===== src/rtl/rsa_client_encryptor_if.sv =====
// Handshake and key-load bundle for the client-side RSA encryptor.
// slave = the encryptor, master = whoever feeds keys/messages and sinks ciphertext.
interface rsa_client_encryptor_if #(
    parameter int W       = 16,
    parameter int E_WIDTH = 8
);
    logic               key_load;
    logic [E_WIDTH-1:0] e_in;
    logic [W-1:0]       n_in;
    logic               key_valid;
    logic               msg_valid;
    logic [W-1:0]       msg_in;
    logic               msg_ready;
    logic               cipher_valid;
    logic [W-1:0]       cipher_out;
    logic               cipher_err;
    logic               cipher_ready;
    logic               busy;

    modport slave (
        input  key_load, e_in, n_in, msg_valid, msg_in, cipher_ready,
        output key_valid, msg_ready, cipher_valid, cipher_out, cipher_err, busy
    );

    modport master (
        output key_load, e_in, n_in, msg_valid, msg_in, cipher_ready,
        input  key_valid, msg_ready, cipher_valid, cipher_out, cipher_err, busy
    );
endinterface


===== src/rtl/rsa_client_encryptor.sv =====
// Client-side RSA encryptor: c = m^e mod n using constant-time right-to-left
// square-and-multiply. Each round runs two bit-serial interleaved modular
// multipliers in parallel (result*base and base*base), W cycles per round,
// so every valid word takes exactly E_WIDTH*W exponentiation cycles.
module rsa_client_encryptor #(
    parameter int W       = 16,
    parameter int E_WIDTH = 8
) (
    input  logic clk,
    input  logic rst,
    rsa_client_encryptor_if.slave bus
);
    // Accumulators carry two spare bits so 2*acc and acc+a never wrap, even for n = 2^W-1.
    localparam int AW = W + 2;
    localparam int BW = (E_WIDTH > 1) ? $clog2(E_WIDTH) : 1;
    localparam int SW = (W > 1) ? $clog2(W) : 1;

    typedef enum logic [1:0] {
        S_IDLE = 2'd0,
        S_LOAD = 2'd1,
        S_EXP  = 2'd2,
        S_DONE = 2'd3
    } state_t;

    state_t             state_q, state_d;
    logic [E_WIDTH-1:0] e_q, e_d;
    logic [W-1:0]       n_q, n_d;
    logic               key_valid_q, key_valid_d;
    logic [W-1:0]       m_q, m_d;
    logic [W-1:0]       result_q, result_d;
    logic [W-1:0]       base_q, base_d;
    logic [AW-1:0]      accp_q, accp_d;
    logic [AW-1:0]      accs_q, accs_d;
    logic [BW-1:0]      bit_q, bit_d;
    logic [SW-1:0]      step_q, step_d;
    logic [W-1:0]       cipher_out_q, cipher_out_d;
    logic               cipher_err_q, cipher_err_d;

    logic [AW-1:0]      p_next;
    logic [AW-1:0]      s_next;

    // One MSB-first step of an interleaved modular multiply; keeps acc < n.
    function automatic logic [AW-1:0] mod_step(
        input logic [AW-1:0] acc,
        input logic [AW-1:0] a,
        input logic          b_bit,
        input logic [AW-1:0] n
    );
        logic [AW-1:0] t;
        t = {acc[AW-2:0], 1'b0};
        if (t >= n) t = t - n;
        if (b_bit)  t = t + a;
        if (t >= n) t = t - n;
        return t;
    endfunction

    // State and datapath registers with synchronous reset.
    always_ff @(posedge clk) begin
        if (rst) begin
            state_q      <= S_IDLE;
            e_q          <= '0;
            n_q          <= '0;
            key_valid_q  <= 1'b0;
            m_q          <= '0;
            result_q     <= '0;
            base_q       <= '0;
            accp_q       <= '0;
            accs_q       <= '0;
            bit_q        <= '0;
            step_q       <= '0;
            cipher_out_q <= '0;
            cipher_err_q <= 1'b0;
        end else begin
            state_q      <= state_d;
            e_q          <= e_d;
            n_q          <= n_d;
            key_valid_q  <= key_valid_d;
            m_q          <= m_d;
            result_q     <= result_d;
            base_q       <= base_d;
            accp_q       <= accp_d;
            accs_q       <= accs_d;
            bit_q        <= bit_d;
            step_q       <= step_d;
            cipher_out_q <= cipher_out_d;
            cipher_err_q <= cipher_err_d;
        end
    end

    // Next-state and datapath: key capture, operand load, multiply rounds, output hold.
    always_comb begin
        state_d      = state_q;
        e_d          = e_q;
        n_d          = n_q;
        key_valid_d  = key_valid_q;
        m_d          = m_q;
        result_d     = result_q;
        base_d       = base_q;
        accp_d       = accp_q;
        accs_d       = accs_q;
        bit_d        = bit_q;
        step_d       = step_q;
        cipher_out_d = cipher_out_q;
        cipher_err_d = cipher_err_q;

        // Both multipliers scan the same operand bit of the round-start base.
        p_next = mod_step(accp_q, AW'(result_q), base_q[step_q], AW'(n_q));
        s_next = mod_step(accs_q, AW'(base_q),   base_q[step_q], AW'(n_q));

        case (state_q)
            S_IDLE: begin
                if (bus.key_load) begin
                    e_d         = bus.e_in;
                    n_d         = bus.n_in;
                    key_valid_d = (bus.n_in >= W'(2));
                end
                if (bus.msg_valid && key_valid_q) begin
                    m_d     = bus.msg_in;
                    state_d = S_LOAD;
                end
            end
            S_LOAD: begin
                if (m_q >= n_q) begin
                    cipher_out_d = '0;
                    cipher_err_d = 1'b1;
                    state_d      = S_DONE;
                end else begin
                    result_d     = W'(1);
                    base_d       = m_q;
                    bit_d        = '0;
                    step_d       = SW'(W - 1);
                    accp_d       = '0;
                    accs_d       = '0;
                    cipher_err_d = 1'b0;
                    state_d      = S_EXP;
                end
            end
            S_EXP: begin
                if (step_q == '0) begin
                    // Round boundary: square always advances, product kept only for set exponent bits.
                    base_d = s_next[W-1:0];
                    if (e_q[bit_q]) result_d = p_next[W-1:0];
                    accp_d = '0;
                    accs_d = '0;
                    step_d = SW'(W - 1);
                    if (bit_q == BW'(E_WIDTH - 1)) begin
                        cipher_out_d = e_q[bit_q] ? p_next[W-1:0] : result_q;
                        cipher_err_d = 1'b0;
                        state_d      = S_DONE;
                    end else begin
                        bit_d = bit_q + BW'(1);
                    end
                end else begin
                    accp_d = p_next;
                    accs_d = s_next;
                    step_d = step_q - SW'(1);
                end
            end
            S_DONE: begin
                if (bus.cipher_ready) state_d = S_IDLE;
            end
            default: state_d = S_IDLE;
        endcase
    end

    assign bus.key_valid    = key_valid_q;
    assign bus.msg_ready    = (state_q == S_IDLE) && key_valid_q;
    assign bus.cipher_valid = (state_q == S_DONE);
    assign bus.cipher_out   = cipher_out_q;
    assign bus.cipher_err   = cipher_err_q;
    assign bus.busy         = (state_q != S_IDLE);
endmodule

===== src/flat_wrapper.sv =====
// flat-port wrapper written by rule: the top's interface ports become plain ports
module rsa_client_encryptor_flat 
#(
    parameter int W       = 16,
    parameter int E_WIDTH = 8
)
  (clk, rst, bus_key_load, bus_e_in, bus_n_in, bus_msg_valid, bus_msg_in, bus_cipher_ready, bus_key_valid, bus_msg_ready, bus_cipher_valid, bus_cipher_out, bus_cipher_err, bus_busy);
  rsa_client_encryptor_if #(.W(W), .E_WIDTH(E_WIDTH)) bus_i ();
  input  logic clk;
  input  logic rst;
  input wire logic [$bits(bus_i.key_load)-1:0] bus_key_load;
  input wire logic [$bits(bus_i.e_in)-1:0] bus_e_in;
  input wire logic [$bits(bus_i.n_in)-1:0] bus_n_in;
  input wire logic [$bits(bus_i.msg_valid)-1:0] bus_msg_valid;
  input wire logic [$bits(bus_i.msg_in)-1:0] bus_msg_in;
  input wire logic [$bits(bus_i.cipher_ready)-1:0] bus_cipher_ready;
  output wire logic [$bits(bus_i.key_valid)-1:0] bus_key_valid;
  output wire logic [$bits(bus_i.msg_ready)-1:0] bus_msg_ready;
  output wire logic [$bits(bus_i.cipher_valid)-1:0] bus_cipher_valid;
  output wire logic [$bits(bus_i.cipher_out)-1:0] bus_cipher_out;
  output wire logic [$bits(bus_i.cipher_err)-1:0] bus_cipher_err;
  output wire logic [$bits(bus_i.busy)-1:0] bus_busy;
  assign bus_i.key_load = bus_key_load;
  assign bus_i.e_in = bus_e_in;
  assign bus_i.n_in = bus_n_in;
  assign bus_i.msg_valid = bus_msg_valid;
  assign bus_i.msg_in = bus_msg_in;
  assign bus_i.cipher_ready = bus_cipher_ready;
  assign bus_key_valid = bus_i.key_valid;
  assign bus_msg_ready = bus_i.msg_ready;
  assign bus_cipher_valid = bus_i.cipher_valid;
  assign bus_cipher_out = bus_i.cipher_out;
  assign bus_cipher_err = bus_i.cipher_err;
  assign bus_busy = bus_i.busy;
  rsa_client_encryptor #(.W(W), .E_WIDTH(E_WIDTH)) u_core (.clk(clk), .rst(rst), .bus(bus_i));
endmodule

===== config.mk =====
export PLATFORM = ihp-sg13g2
export DESIGN_NAME = rsa_client_encryptor_flat
export DESIGN_NICKNAME = d
export VERILOG_FILES = /design/src/rtl/rsa_client_encryptor_if.sv /design/src/rtl/rsa_client_encryptor.sv /design/src/flat_wrapper.sv
export SDC_FILE = /design/constraint.sdc
export NUM_CORES = 1
export LEC_CHECK = 0
export ABC_AREA = 1
export CORE_MARGIN = 35
export CORE_UTILIZATION = 65
export CTS_CLUSTER_SIZE = 8
export DETAILED_ROUTE_END_ITERATION = 10
export DONT_BUFFER_PORTS = 1
export PLACE_DENSITY = 0.83
export SYNTH_ARGS = -nofsm -noshare
export SYNTH_HDL_FRONTEND = slang
export SYNTH_SLANG_ARGS = --single-unit
export TNS_END_PERCENT = 10

===== constraint.sdc =====
create_clock -name clk -period 5.28 [get_ports clk]
set_input_delay 0.264 -clock clk [delete_from_list [all_inputs] [get_ports clk]]
set_output_delay 0.264 -clock clk [all_outputs]
set_load 0.02 [all_outputs]

===== ihp-sg13g2_excerpts/config.mk =====
# Some lines of ihp-sg13g2/config.mk
# A value set with ?= is a default, which the design's own settings replace.
export DONT_USE_CELLS += \
sg13g2_lgcp_1 \
sg13g2_sighold \
sg13g2_slgcp_1 \
sg13g2_dfrbp_2
export MIN_ROUTING_LAYER    ?= Metal2
export MAX_ROUTING_LAYER    ?= Metal5

===== ihp-sg13g2_excerpts/tech.lef =====
# Some lines of ihp-sg13g2/lef/sg13g2_tech.lef
LAYER Metal2
  TYPE ROUTING ;
  DIRECTION VERTICAL ;
  PITCH 0.48 ;
  WIDTH 0.20 ;
END Metal2
LAYER Metal3
  TYPE ROUTING ;
  DIRECTION HORIZONTAL ;
  PITCH 0.42 ;
  WIDTH 0.20 ;
END Metal3
LAYER Metal4
  TYPE ROUTING ;
  DIRECTION VERTICAL ;
  PITCH 0.48 ;
  WIDTH 0.20 ;
END Metal4
LAYER Metal5
  TYPE ROUTING ;
  DIRECTION HORIZONTAL ;
  PITCH 0.42 ;
  WIDTH 0.20 ;
END Metal5
# Some lines of ihp-sg13g2/lef/sg13g2_stdcell.lef
SITE CoreSite
  CLASS CORE ;
  SIZE 0.48 BY 3.78 ;
END CoreSite

===== ihp-sg13g2_excerpts/setRC.tcl =====
# Some lines of ihp-sg13g2/setRC.tcl
# Resistance in kohm and capacitance in pF, per um of wire. Final timing uses extracted values instead.
set_layer_rc -layer Metal2 -resistance 2.53519E-03 -capacitance 1.69121E-04
set_layer_rc -layer Metal3 -resistance 1.54329E-03 -capacitance 1.82832E-04
set_layer_rc -layer Metal4 -resistance 6.31424E-04 -capacitance 1.66454E-04
set_layer_rc -layer Metal5 -resistance 6.84051E-04 -capacitance 8.57431E-05
set_wire_rc -signal -resistance 2.07259E-03 -capacitance 1.73072E-04
set_wire_rc -clock -resistance 2.48603E-03 -capacitance 1.44812E-04

===== ihp-sg13g2_excerpts/cells.lib =====
/* An excerpt, not the whole library; the values are those that the flow read. Cells: for some kinds
   of gate, the type with the most instances after synthesis (run 1). It also covers part of the
   worst setup path after layout (run 1). Some of that path's arcs have their delay table, with only
   the index points near the path's slews and loads. Where several tables fit an arc's edges, the
   slowest sets its delay; tables that set no delay on this path are left out. Other cells,
   attributes and tables are omitted. */
/* ihp-sg13g2/lib/sg13g2_stdcell_typ_1p20V_25C.lib */
library (sg13g2_stdcell_typ_1p20V_25C) {
  delay_model : table_lookup;
  capacitive_load_unit (1,pf);
  leakage_power_unit : "1pW";
  time_unit : "1ns";
  voltage_unit : "1V";
  nom_temperature : 25;
  nom_voltage : 1.2;
  operating_conditions (sg13g2_stdcell_typ_1p20V_25C) {
    process : 1;
    temperature : 25;
    voltage : 1.2;
  }
  lu_table_template (TIMING_DELAY_7x7ds1) {
    variable_1 : input_net_transition;
    variable_2 : total_output_net_capacitance;
  }
  cell (sg13g2_a21oi_1) {
    area : 9.072;
    cell_leakage_power : 114.477;
    pin (Y) {
      direction : "output";
      function : "!((A1*A2)+B1)";
      timing () {
        related_pin : "B1";
        timing_sense : negative_unate;
        timing_type : combinational;
        when : "(A1 * !A2)";
        cell_fall (TIMING_DELAY_7x7ds1) {
          index_1 ("0.0186, 0.0966, 0.174");
          index_2 ("0.001, 0.0234");
          values ( \
            "0.0222611, 0.0743531", \
            "0.0440485, 0.120523", \
            "0.0556424, 0.155019" \
          );
        }
      }
    }
    pin (A1) {
      direction : "input";
      capacitance : 0.00301392;
      rise_capacitance : 0.00298592;
      fall_capacitance : 0.00304192;
    }
    pin (A2) {
      direction : "input";
      capacitance : 0.00304949;
      rise_capacitance : 0.00309582;
      fall_capacitance : 0.00300316;
    }
    pin (B1) {
      direction : "input";
      capacitance : 0.00287829;
      rise_capacitance : 0.0029488;
      fall_capacitance : 0.00280779;
    }
  }
  cell (sg13g2_buf_1) {
    area : 7.2576;
    pin (X) {
      direction : "output";
      function : "A";
      timing () {
        related_pin : "A";
        timing_sense : positive_unate;
        timing_type : combinational;
        cell_fall (TIMING_DELAY_7x7ds1) {
          index_1 ("0.0186, 0.0966");
          index_2 ("0.039, 0.0648");
          values ( \
            "0.142774, 0.200168", \
            "0.177085, 0.234525" \
          );
        }
      }
    }
    pin (A) {
      direction : "input";
      capacitance : 0.00226339;
      rise_capacitance : 0.00229273;
      fall_capacitance : 0.00223405;
    }
  }
  cell (sg13g2_dfrbpq_1) {
    area : 48.9888;
    cell_leakage_power : 510.516;
    pin (Q) {
      direction : "output";
      function : "IQ";
    }
    pin (CLK) {
      direction : "input";
      capacitance : 0.00276968;
      rise_capacitance : 0.00296935;
      fall_capacitance : 0.00253673;
    }
    pin (D) {
      direction : "input";
      capacitance : 0.00141962;
      rise_capacitance : 0.00140953;
      fall_capacitance : 0.00142972;
    }
    pin (RESET_B) {
      direction : "input";
      capacitance : 0.00508666;
      rise_capacitance : 0.00509659;
      fall_capacitance : 0.00507838;
    }
    ff (IQ,IQN) {
      clear : "RESET_B'";
      clocked_on : "CLK";
      next_state : "D";
    }
  }
  cell (sg13g2_inv_1) {
    area : 5.4432;
    cell_leakage_power : 63.0032;
    pin (Y) {
      direction : "output";
      function : "!(A)";
    }
    pin (A) {
      direction : "input";
      capacitance : 0.00286745;
      rise_capacitance : 0.0029192;
      fall_capacitance : 0.00281571;
    }
  }
  cell (sg13g2_nand2_1) {
    area : 7.2576;
    cell_leakage_power : 81.2456;
    pin (Y) {
      direction : "output";
      function : "!(A*B)";
    }
    pin (A) {
      direction : "input";
      capacitance : 0.00288593;
      rise_capacitance : 0.00292764;
      fall_capacitance : 0.00284422;
    }
    pin (B) {
      direction : "input";
      capacitance : 0.00297812;
      rise_capacitance : 0.00309603;
      fall_capacitance : 0.0028602;
    }
  }
  cell (sg13g2_nand3_1) {
    area : 9.072;
    pin (Y) {
      direction : "output";
      function : "!(A*B*C)";
      timing () {
        related_pin : "A";
        timing_sense : negative_unate;
        timing_type : combinational;
        cell_fall (TIMING_DELAY_7x7ds1) {
          index_1 ("0.0186, 0.0966");
          index_2 ("0.001, 0.0234");
          values ( \
            "0.0439296, 0.180243", \
            "0.0694206, 0.217081" \
          );
        }
      }
    }
    pin (A) {
      direction : "input";
      capacitance : 0.00287977;
      rise_capacitance : 0.00291574;
      fall_capacitance : 0.0028438;
    }
    pin (B) {
      direction : "input";
      capacitance : 0.00300949;
      rise_capacitance : 0.00311491;
      fall_capacitance : 0.00290407;
    }
    pin (C) {
      direction : "input";
      capacitance : 0.00297917;
      rise_capacitance : 0.00310025;
      fall_capacitance : 0.00285809;
    }
  }
  cell (sg13g2_nor2_1) {
    area : 7.2576;
    cell_leakage_power : 82.9235;
    pin (Y) {
      direction : "output";
      function : "!(A+B)";
      timing () {
        related_pin : "A";
        timing_sense : negative_unate;
        timing_type : combinational;
        cell_rise (TIMING_DELAY_7x7ds1) {
          index_1 ("0.0186, 0.0966, 0.174");
          index_2 ("0.001, 0.0234");
          values ( \
            "0.0419479, 0.172917", \
            "0.0656106, 0.20404", \
            "0.078468, 0.231196" \
          );
        }
      }
    }
    pin (A) {
      direction : "input";
      capacitance : 0.00304068;
      rise_capacitance : 0.00301218;
      fall_capacitance : 0.00306918;
    }
    pin (B) {
      direction : "input";
      capacitance : 0.00291906;
      rise_capacitance : 0.00299277;
      fall_capacitance : 0.00284534;
    }
  }
}

-- The excerpt's cells in the synthesized netlist (run 1)
- cells by type (library cell ; count ; area of all instances (sq um)):
    nand2_1 ; 409 ; 2968.4
    a21oi_1 ; 193 ; 1750.9
    nand3_1 ; 175 ; 1587.6
    nor2_1 ; 174 ; 1262.8
    inv_1 ; 165 ; 898.1
    dfrbpq_1 ; 133 ; 6515.5
    buf_1 ; 38 ; 275.8
    other types (28) ; 579 ; 7170.1
    total ; 1866 ; 22429.2

-- Cell delays on the worst setup path of the routed design (run 1)
With extracted wires. A load is pins plus wire; the timer also models wire resistance, so a delay can differ from the table's value at that load.
- path type: flip-flop to flip-flop
- launch clock arrival: 0.3681 ns
- arcs (library cell ; arc ; edges ; wire delay to the input (ns) ; slew at the input (ns) ; fanout ; load (pF) ; cell delay (ns) ; output arrival (ns)):
    dfrbpq_1 ; CLK->Q ; rise->fall ; 0.0000 ; 0.0258 ; 3 ; 0.0162 ; 0.1949 ; 0.5630
    buf_1 ; A->X ; fall->fall ; 0.0003 ; 0.0579 ; 8 ; 0.0479 ; 0.1794 ; 0.7426
    nor2_1 ; A->Y ; fall->rise ; 0.0008 ; 0.1526 ; 2 ; 0.0090 ; 0.1284 ; 0.8717
    a21oi_1 ; B1->Y ; rise->fall ; 0.0001 ; 0.1015 ; 2 ; 0.0138 ; 0.0891 ; 0.9609
    nand2_2 ; A->Y ; fall->rise ; 0.0001 ; 0.1023 ; 2 ; 0.0084 ; 0.0546 ; 1.0156
    nand3_1 ; A->Y ; rise->fall ; 0.0001 ; 0.0421 ; 1 ; 0.0092 ; 0.1027 ; 1.1184
    nand2_2 ; A->Y ; fall->rise ; 0.0001 ; 0.1005 ; 3 ; 0.0135 ; 0.0644 ; 1.1829
    nand2_1 ; A->Y ; rise->fall ; 0.0000 ; 0.0503 ; 1 ; 0.0074 ; 0.0682 ; 1.2512
    nand2_2 ; A->Y ; fall->rise ; 0.0001 ; 0.0616 ; 2 ; 0.0075 ; 0.0420 ; 1.2933
    nand3_1 ; A->Y ; rise->fall ; 0.0000 ; 0.0329 ; 2 ; 0.0073 ; 0.0873 ; 1.3806
    nand2_1 ; A->Y ; fall->rise ; 0.0000 ; 0.0873 ; 2 ; 0.0084 ; 0.0686 ; 1.4493
    nand3_1 ; A->Y ; rise->fall ; 0.0001 ; 0.0546 ; 2 ; 0.0114 ; 0.1216 ; 1.5710
    [... 26 more ...] ; n/a ; n/a ; n/a ; n/a ; n/a ; n/a ; n/a ; n/a
    nor2_1 ; B->Y ; fall->rise ; 0.0000 ; 0.0330 ; 2 ; 0.0114 ; 0.1023 ; 4.0441
    a21oi_1 ; B1->Y ; rise->fall ; 0.0001 ; 0.1234 ; 1 ; 0.0078 ; 0.0735 ; 4.1177
    nand2_2 ; B->Y ; fall->rise ; 0.0001 ; 0.0779 ; 2 ; 0.0083 ; 0.0558 ; 4.1736
    nand3_1 ; A->Y ; rise->fall ; 0.0001 ; 0.0460 ; 2 ; 0.0096 ; 0.1069 ; 4.2806
    nand2_1 ; A->Y ; fall->rise ; 0.0001 ; 0.1052 ; 1 ; 0.0067 ; 0.0675 ; 4.3482
    nand2_2 ; A->Y ; rise->fall ; 0.0001 ; 0.0519 ; 6 ; 0.0266 ; 0.0976 ; 4.4459
    nand2_1 ; A->Y ; fall->rise ; 0.0006 ; 0.0936 ; 3 ; 0.0111 ; 0.0812 ; 4.5276
    buf_2 ; A->X ; rise->rise ; 0.0001 ; 0.0877 ; 8 ; 0.0525 ; 0.1674 ; 4.6951
    nand2_1 ; A->Y ; rise->fall ; 0.0008 ; 0.1134 ; 2 ; 0.0076 ; 0.0903 ; 4.7862
    nand3_1 ; A->Y ; fall->rise ; 0.0000 ; 0.0681 ; 1 ; 0.0087 ; 0.0666 ; 4.8528
    nand2_1 ; A->Y ; rise->fall ; 0.0001 ; 0.0720 ; 2 ; 0.0172 ; 0.1228 ; 4.9757
    a21oi_1 ; A1->Y ; fall->rise ; 0.0004 ; 0.1134 ; 1 ; 0.0031 ; 0.0888 ; 5.0649
- arrival time: 5.0650 ns
- data required time: 5.5227 ns
- path slack: 0.4577 ns

==> impl_metrics.csv, run 1 <==
group,metric,value,unit
floorplanning,coreArea,33600,um2
cells_and_area,drive_gt1_share,9.87,%
cells_and_area,antennaDiodeCount,0,
timing,drv_slew,0,
timing,layout_worst_path_cycle_share,91.3,%
route,ant_nets,0,
clocking,h-tree-depth,5,
worst_hold_path,hp-class,"in2reg",
logic_synthesis,synth_cells,1866,
timing,fmax,207,MHz
route,drc,0,
logic_synthesis,muxShareOfSynthArea,0,%
timing,rsz0062_at_grt,"no",
logic_synthesis,yosysSeqAreaShare,29.0,%
clocking,cts_tree,"done",
floorplanning,tapCellCount,0,
job,maxCapViolCount,0,
cells_and_area,final_cell_mix,"nand2_1 (409), a21oi_1 (193), nand3_1 (175)",
clocking,root_buffer,"buf_8",
logic_synthesis,yosys_register_bits,133,
route,routedWlPerCell,24.1,um
floorplanning,initial_utilization,66.7,%
logic_synthesis,synth_ff_type,"dfrbpq_1",
placement,hpwl,39100,um
setup_path,crit_path_end_kind,"flop",
grt,grt_max_degree,58,
cells_and_area,nets,2079,
floorplanning,die_area,65400,um2
route,dr.pass1.iters,5,
timing,relSlewSlack,78.4,%
clocking,cts.path.max_buffers,3,
timing,setup_tns,0,ns
clocking,insertion_delay,0.37,ns
timing,skew,0.00817,ns
timing,layout_min_cycle_time,4.82,ns
logic_synthesis,synth_compound_area_share,15.9,%
grt,grt_overflow,0,
clocking,clock-sinks,133,
route,vias_per_cell,6.07,
floorplanning,fp.dieH,256,um
route,wl_metal4,4150,um
floorplanning,ios,66,
timing,drv_fanout,1,
timing,tightest_slew,0.542,ns
clocking,cts.clk_slew.worst_paths,0.03,ns
setup_path,path_buf_inv,3,
cells_and_area,final_common_cell,"nand2_1",
setup_path,critPathTopFamily,"simple AND/OR/NAND/NOR gates",
route,dr.first_iter.drc_count,853,
route,via_count,12400,
route,wl,49100,um
logic_synthesis,ys_types,35,
logic_synthesis,synth_comb_area_leader,"simple AND/OR/NAND/NOR gates",
route,wl_metal3,20200,um
timing,hold_viol,55,
setup_path,cp-start-kind,"flop",
grt,grt_pass1_vias,11700,
setup_path,critPathMaxFanout,8,
logic_synthesis,synth-xor-area-share,4.66,%
setup_path,crit_top_cell,"nand2_1",
status,violations,"hold timing, fanout limit",
placement,io_buffers,0,
floorplanning,die_w,256,um
logic_synthesis,synth_area,22400,um2
grt,grt_use_total,9.70,%
grt,antenna_found_initial,0,
setup_path,worstSetupPathType,"reg2reg",
logic_synthesis,avgSynthCellArea,12.0,um2
timing,setup_violations,0,
cells_and_area,syn2layout_area_growth,5.45,%
grt,grt_pass1_wl,75400,um
timing,whs,-0.0313,ns
setup_path,cpMaxStageDelayCell,"dfrbpq_1",
route,wl_metal2,24600,um
setup_path,crit_required,5.52,ns
floorplanning,row_count,48,
placement,place_congestion,0.511,
logic_synthesis,yosys_warnings,1,
setup_path,max_stage_delay,0.19,ns
clocking,numCtsBuffers,49,
logic_synthesis,synth-simple-area-share,36.9,%
setup_path,arrival,5.06,ns
status,status,"finished with violations",
final cells by class:
type	instances	area, um2
tie cells	133	965
fillers	1709	9960
clock inverters	5	27.2
multi-input cells	1439	12900
inverters	180	1030
flip-flops and latches	133	6520
repair buffers	98	726
clock buffers	49	1500
routing by layer:
metal | up-vias | global-route usage [%] | part of all wire, %
Metal2 | 5459 | 24.5 | 50
Metal3 | 590 | 14.7 | 41
Metal1 | 6296 | - | -
Metal5 | - | 0.0684 | 0.30
Metal4 | 17 | 0.587 | 8.5
flip-flops by register name, indices dropped and copies added, names as in the netlist, 2 cells and up:
signal and count:
u_core.step_q 4, u_core.base_q 16, u_core.n_q 16, u_core.result_q 16, u_core.accp_q 17, u_core.bus.cipher_out 16
u_core.m_q 16, u_core.bit_q 3, u_core.e_q 8, u_core.accs_q 17, u_core.state_q 2
cell families after synthesis:
kind of cell / after synthesis
simple gates: 997
compound gates: 370
buf+inv: 293
flops: 133
xor+xnor: 72
other cells: 1
synthesized netlist by cell type, types with 11 or more instances:
master    number  area (um2)
nand2_1      409        2970
a21oi_1      193        1750
nand3_1      175        1590
nor2_1       174        1260
inv_1        165         898
dfrbpq_1     133        6520
o21ai_1      128        1160
nand2_2       97        1060
nand2b_1      50         454
buf_8         45        1060
xnor2_1       44         639
buf_1         38         276
nor2b_1       38         345
xor2_1        28         406
a21oi_2       23         334
a22oi_1       12         130
and2_1        11        99.8
buf_4         11         160
nand3b_1      11         140
worst paths after layout:
| path | from | endpoint | slack [ns] | cells past startpoint |
|---|---|---|---|---|
| setup / recovery | u_core.n_q[1]$_SDFFE_PP0P_ | u_core.bus.cipher_out[15]$_SDFFE_PP0P_ | 0.46 | 49 |
| hold reg to reg | u_core.e_q[3]$_SDFFE_PP0P_ | u_core.e_q[3]$_SDFFE_PP0P_ | 0.29 | 2 |
| setup reg to reg | u_core.n_q[1]$_SDFFE_PP0P_ | u_core.bus.cipher_out[15]$_SDFFE_PP0P_ | 0.46 | 49 |
| hold / removal | rst | u_core.accp_q[0]$_SDFFE_PP0P_ | -0.03 | 1 |
stage by stage:
step | area (um2) | setup WS (ns) | utilization, % | cells | hold WS, ns
floorplan | 23400 | 1.49 | - | 1998 | 0.265
global placement | 22100 | 0.657 | 65.7 | 1981 | 0.279
detailed placement | 22100 | 0.452 | 65.7 | 1981 | 0.281
CTS | 23600 | 0.391 | 70.3 | 2036 | 0.00679
global route | 23700 | 0.0103 | 70.4 | 2037 | 0.0104
finish | 23700 | 0.458 | 70.4 | 2037 | -0.0313
repair_timing:
action | CTS | global route
hold buffers | 1 | 0
setup endpoints to repair | 0 | 38
resized for setup | 0 | 3
setup buffers | 0 | 1
endpoints found under the hold margin | 5 | 0
Power of run 1 is left out: the tool's default activity adds up to more than one toggle a clock period on the data nets, which glitch-free logic cannot reach.
==> run 2, diff against run 1 <==
clock period = 5.13 ns   (was 5.28 ns; I/O delays follow)
==> run 2 against run 1 <==
  * The run ends with fanout limit unresolved
  * Worst hold slack gained 0.058 ns
  * Final cell count increased by 0.49%
  * First-iteration DRC count fell by 2.9%
  * Wire length grew 0.41%
  * Fmax increased by 3.3%
  * Die area unchanged
  * Flip-flop and latch count unchanged
  * Critical path depth is 1 higher
  * Core utilization grew 0.45 points
  * Sequential share of layout area fell by 0.18 points
  * Critical path type unchanged
  * Highest routed layer unchanged
==> impl_metrics.csv, run 2 (synthesized netlist as in run 1, its figures left out) <==
group,metric,value,unit
status,status,"finished with violations",
status,violations,"fanout limit",
timing,drv_slew,0,
setup_path,crit_top_cell,"nand2_1",
clocking,h-tree-depth,5,
cells_and_area,num-fill-cells,1672,
timing,layout_worst_path_cycle_share,91.0,%
timing,fmax,214,MHz
floorplanning,die_area,65400,um2
floorplanning,coreArea,33600,um2
route,dr.pass1.iters,5,
cells_and_area,seq_area,6520,um2
route,routedWlPerCell,24.1,um
setup_path,arrival,4.91,ns
worst_hold_path,hp-class,"in2reg",
timing,layout_min_cycle_time,4.67,ns
cells_and_area,finish.utilization,70.8,%
grt,grt_pass1_vias,11700,
grt,grt_overflow,0,
clocking,insertion_delay,0.37,ns
placement,io_buffers,0,
route,wl,49300,um
cells_and_area,drive_gt1_share,9.97,%
timing,drv_fanout,1,
clocking,cts.clk_slew.worst_paths,0.03,ns
clocking,cts.path.max_buffers,3,
setup_path,rr_worst_depth,50,
setup_path,cpMaxStageDelayCell,"dfrbpq_1",
job,maxCapViolCount,0,
timing,whs,0.0264,ns
route,via_count,12400,
floorplanning,initial_utilization,66.7,%
timing,skew,0.00599,ns
grt,antenna_found_initial,0,
cells_and_area,top_regs,"u_core.accp_q: 17 flops, u_core.accs_q: 17 flops",
clocking,numCtsBuffers,49,
timing,rsz0062_at_grt,"no",
setup_path,crit_path_end_kind,"flop",
timing,setup_violations,0,
cells_and_area,final_cell_mix,"nand2_1 (409), a21oi_1 (193), nand3_1 (175)",
cells_and_area,antennaDiodeCount,0,
timing,hold_viol,0,
floorplanning,ios,66,
placement,hpwl,39100,um
clocking,root_buffer,"buf_8",
floorplanning,fp.dieH,256,um
cells_and_area,multi_input_area,12900,um2
clocking,clock-sinks,133,
setup_path,max_stage_delay,0.24,ns
setup_path,critPathMaxFanout,8,
setup_path,cp-start-kind,"flop",
cells_and_area,syn2layout_area_growth,6.13,%
timing,tightest_slew,0.735,ns
timing,relSlewSlack,70.7,%
clocking,cts_tree,"done",
grt,grt_use_total,9.74,%
route,ant_nets,0,
setup_path,worstSetupPathType,"reg2reg",
placement,place_congestion,0.530,
route,vias_per_cell,6.07,
route,dr.first_iter.drc_count,828,
floorplanning,row_count,48,
timing,setup_tns,0,ns
cells_and_area,final_common_cell,"nand2_1",
grt,grt_pass1_wl,75700,um
floorplanning,tapCellCount,0,
floorplanning,die_w,256,um
cells_and_area,nets,2089,
setup_path,crit_required,5.37,ns
worst_hold_path,hold_depth,2,
route,drc,0,
grt,grt_max_degree,29,
[run 2: repair_timing]
action	CTS	global route
hold buffers	6	2
hold endpoints to repair	8	2
endpoints found under the setup margin	0	46
gates resized for setup	0	7
setup buffers	0	0
[run 2: worst max-delay path: cells and delay by family, from the launching register on]
kind / cells / cell delay [ns]
buffers and inverters: 5 / 0.63
AND/OR/NAND/NOR: 40 / 3.15
AO/OA/AOI/OAI: 4 / 0.38
XOR/XNOR: 1 / 0.13
flip-flops: 1 / 0.24
[run 2: final timing paths]
check / end / slack (ns) / from
setup / recovery: u_core.result_q[15]$_SDFFE_PP0P_ / 0.46 / u_core.n_q[1]$_SDFFE_PP0P_
setup reg to reg: u_core.result_q[15]$_SDFFE_PP0P_ / 0.46 / u_core.n_q[1]$_SDFFE_PP0P_
hold reg to reg: u_core.e_q[6]$_SDFFE_PP0P_ / 0.29 / u_core.e_q[6]$_SDFFE_PP0P_
hold / removal: u_core.e_q[7]$_SDFFE_PP0P_ / 0.03 / bus_e_in[7]
[run 2: final cells by class]
type / instances / share of cell area [%]
inverters: 180 / 4.34
tie cells: 133 / 4.05
multi-input cells: 1439 / 54.1
clock inverters: 5 / 0.114
clock buffers: 49 / 6.32
flip-flops and latches: 133 / 27.4
repair buffers: 108 / 3.69
[run 2: metal layers]
layer / global-route usage (%) / wire [um]
Metal3: 14.8 / 20400
Metal2: 24.3 / 24300
Metal4: 0.854 / 4470
Metal5: 0 / 102
[run 2: metrics by stage]
step	std cells	setup WS, ns	instance area [um2]
3_5_place_dp	1979	0.395	22100
4_1_cts	2039	0.321	23700
6_report	2047	0.463	23800
2_1_floorplan	1998	1.34	23400
3_3_place_gp	1979	0.616	22100
5_1_grt	2047	0.0261	23800
Power of run 2 is left out for the same reason.
==> run 3, diff against run 2 <==
--- a/constraint.sdc
+++ b/constraint.sdc
@@ -3,2 +3,2 @@
 set_output_delay 0.2565 -clock clk [all_outputs]
-set_load 0.02 [all_outputs]
+set_load 0.1 [all_outputs]
==> run 3 against run 2 <==
  * Worst hold slack lost 0.070 ns
  * Largest cell class unchanged
  * Register-to-register slack worse by 0.09 ns
  * Final cell count is the same
  * The flow finishes with violations (hold timing, fanout limit)
  * Fmax down 1.8%
  * Core utilization increased by 0.14 points
  * Clock skew up 0.0050 ns
  * Die area unchanged
  * Critical path depth shrank 2
  * Non-clock buffer count unchanged
  * Flip-flop and latch count stayed put
  * First-iteration DRC count rose by 2.1%
  * Critical path type unchanged
==> impl_metrics.csv, run 3 (synthesized netlist as in run 1, its figures left out) <==
group,metric,value,unit
timing,drv_fanout,1,
cells_and_area,antennaDiodeCount,0,
setup_path,crit_required,5.38,ns
clocking,cts.path.max_buffers,3,
placement,hpwl,39100,um
timing,layout_worst_path_cycle_share,92.7,%
route,wl_metal3,20300,um
cells_and_area,finish.utilization,71.0,%
placement,place_congestion,0.524,
setup_path,arrival,5.00,ns
timing,finalWorstSetupSlack,0.376,ns
route,dr.pass1.iters,5,
setup_path,crit_path_end_kind,"flop",
setup_path,r2r_end,"u_core.accs_q[12]$_SDFFE_PP0P_",
route,via_count,12400,
cells_and_area,final_cell_mix,"nand2_1 (409), a21oi_1 (193), nand3_1 (175)",
worst_hold_path,hp-class,"in2reg",
route,wl_metal2,24300,um
clocking,cts_tree,"done",
grt,grt_max_degree,55,
grt,gr-usage-metal2,24.7,%
setup_path,max_stage_delay,0.28,ns
setup_path,rr_worst_depth,48,
grt,globalRoutemetal4Util,0.619,%
placement,pre_cts_ws,0.517,ns
clocking,postCtsSetupBuffers,0,
floorplanning,row_count,48,
grt,grt_pass1_vias,11700,
setup_path,reg2reg_slack,0.38,ns
floorplanning,die_area,65400,um2
grt,antenna_found_initial,0,
route,routedWlPerCell,24.0,um
floorplanning,ios,66,
worst_hold_path,min-delay-start,"rst",
floorplanning,tapCellCount,0,
status,status,"finished with violations",
timing,layout_min_cycle_time,4.75,ns
status,violations,"hold timing, fanout limit",
timing,setup_violations,0,
setup_path,rr_startpoint,"u_core.n_q[2]$_SDFFE_PP0P_",
timing,relSlewSlack,64.4,%
cells_and_area,syn2layout_area_growth,6.34,%
worst_hold_path,hold_depth,1,
floorplanning,coreArea,33600,um2
route,vias_per_cell,6.05,
cells_and_area,drive_gt1_share,9.87,%
cells_and_area,top_regs,"u_core.accp_q: 17 flops, u_core.accs_q: 17 flops",
timing,hold_viol,52,
clocking,cts.clk_slew.worst_paths,0.03,ns
route,wl,49100,um
setup_path,crit_top_cell,"nand2_1",
setup_path,path_buf_inv,3,
clocking,clock-sinks,133,
setup_path,worstSetupPathType,"reg2reg",
setup_path,critPathTopFamily,"simple AND/OR/NAND/NOR gates",
route,wl_metal4,4340,um
clocking,h-tree-depth,5,
grt,grtUsagemetal3,14.7,%
setup_path,cp-start-kind,"flop",
timing,fmax,210,MHz
floorplanning,die_w,256,um
route,drc,0,
timing,skew,0.0110,ns
placement,io_buffers,0,
job,maxCapViolCount,0,
route,dr.first_iter.drc_count,845,
grt,grt_pass1_wl,76300,um
setup_path,critPathMaxFanout,7,
grt,grt_overflow,0,
clocking,insertion_delay,0.38,ns
setup_path,cpMaxStageDelayCell,"nand4_1",
cells_and_area,final_common_cell,"nand2_1",
route,ant_nets,0,
timing,tightest_slew,0.893,ns
floorplanning,initial_utilization,66.7,%
worst_hold_path,whs_endpoint,"u_core.accp_q[1]$_SDFFE_PP0P_",
timing,drv_slew,0,
timing,whs,-0.0440,ns
floorplanning,fp.dieH,256,um
clocking,root_buffer,"buf_8",
grt,top_usage_layer,"Metal2",
grt,grt_use_total,9.79,%
clocking,numCtsBuffers,49,
cells_and_area,nets,2089,
-- run 3: final cells by class --
cell class	count	area (um2)
Multi-Input combinational cell	1439	12900
Timing Repair Buffer	108	925
Tie cell	133	965
Clock buffer	49	1500
Clock inverter	5	27.2
Inverter	180	1030
Fill cell	1718	9770
Sequential cell	133	6520
-- run 3: routing by layer --
layer | share of wire [%] | vias to the layer above
Metal5 | 0.36 | -
Metal4 | 8.8 | 9
Metal3 | 41 | 581
Metal2 | 49 | 5461
Metal1 | - | 6331
-- run 3: per-stage QoR --
step / area [um2] / instances / setup TNS [ns]
5_1_grt: 23900 / 2047 / -0.0214
6_report: 23900 / 2047 / 0
3_5_place_dp: 22100 / 1980 / 0
4_1_cts: 23800 / 2044 / 0
2_1_floorplan: 23400 / 1998 / 0
3_3_place_gp: 22100 / 1980 / 0
-- run 3: worst max path at each step --
stage,cells past startpoint,startpoint,end
after global placement,46,u_core.n_q[4]$_SDFFE_PP0P_,u_core.bus.cipher_out[15]$_SDFFE_PP0P_
after floorplan,48,u_core.n_q[2]$_SDFFE_PP0P_,u_core.base_q[10]$_SDFFE_PP0P_
after detailed placement,48,u_core.n_q[1]$_SDFFE_PP0P_,u_core.result_q[9]$_SDFFE_PP0P_
final,48,u_core.n_q[2]$_SDFFE_PP0P_,u_core.accs_q[12]$_SDFFE_PP0P_
after CTS,48,u_core.n_q[1]$_SDFFE_PP0P_,u_core.result_q[9]$_SDFFE_PP0P_
after global routing,46,u_core.n_q[4]$_SDFFE_PP0P_,u_core.result_q[6]$_SDFFE_PP0P_
-- run 3: repair_timing --
action | in CTS | in global routing
setup endpoints to repair | 0 | 44
resized for setup | 0 | 6
hold buffers | 10 | 3
endpoints found under the hold margin | 17 | 5
Power of run 3 is left out for the same reason.
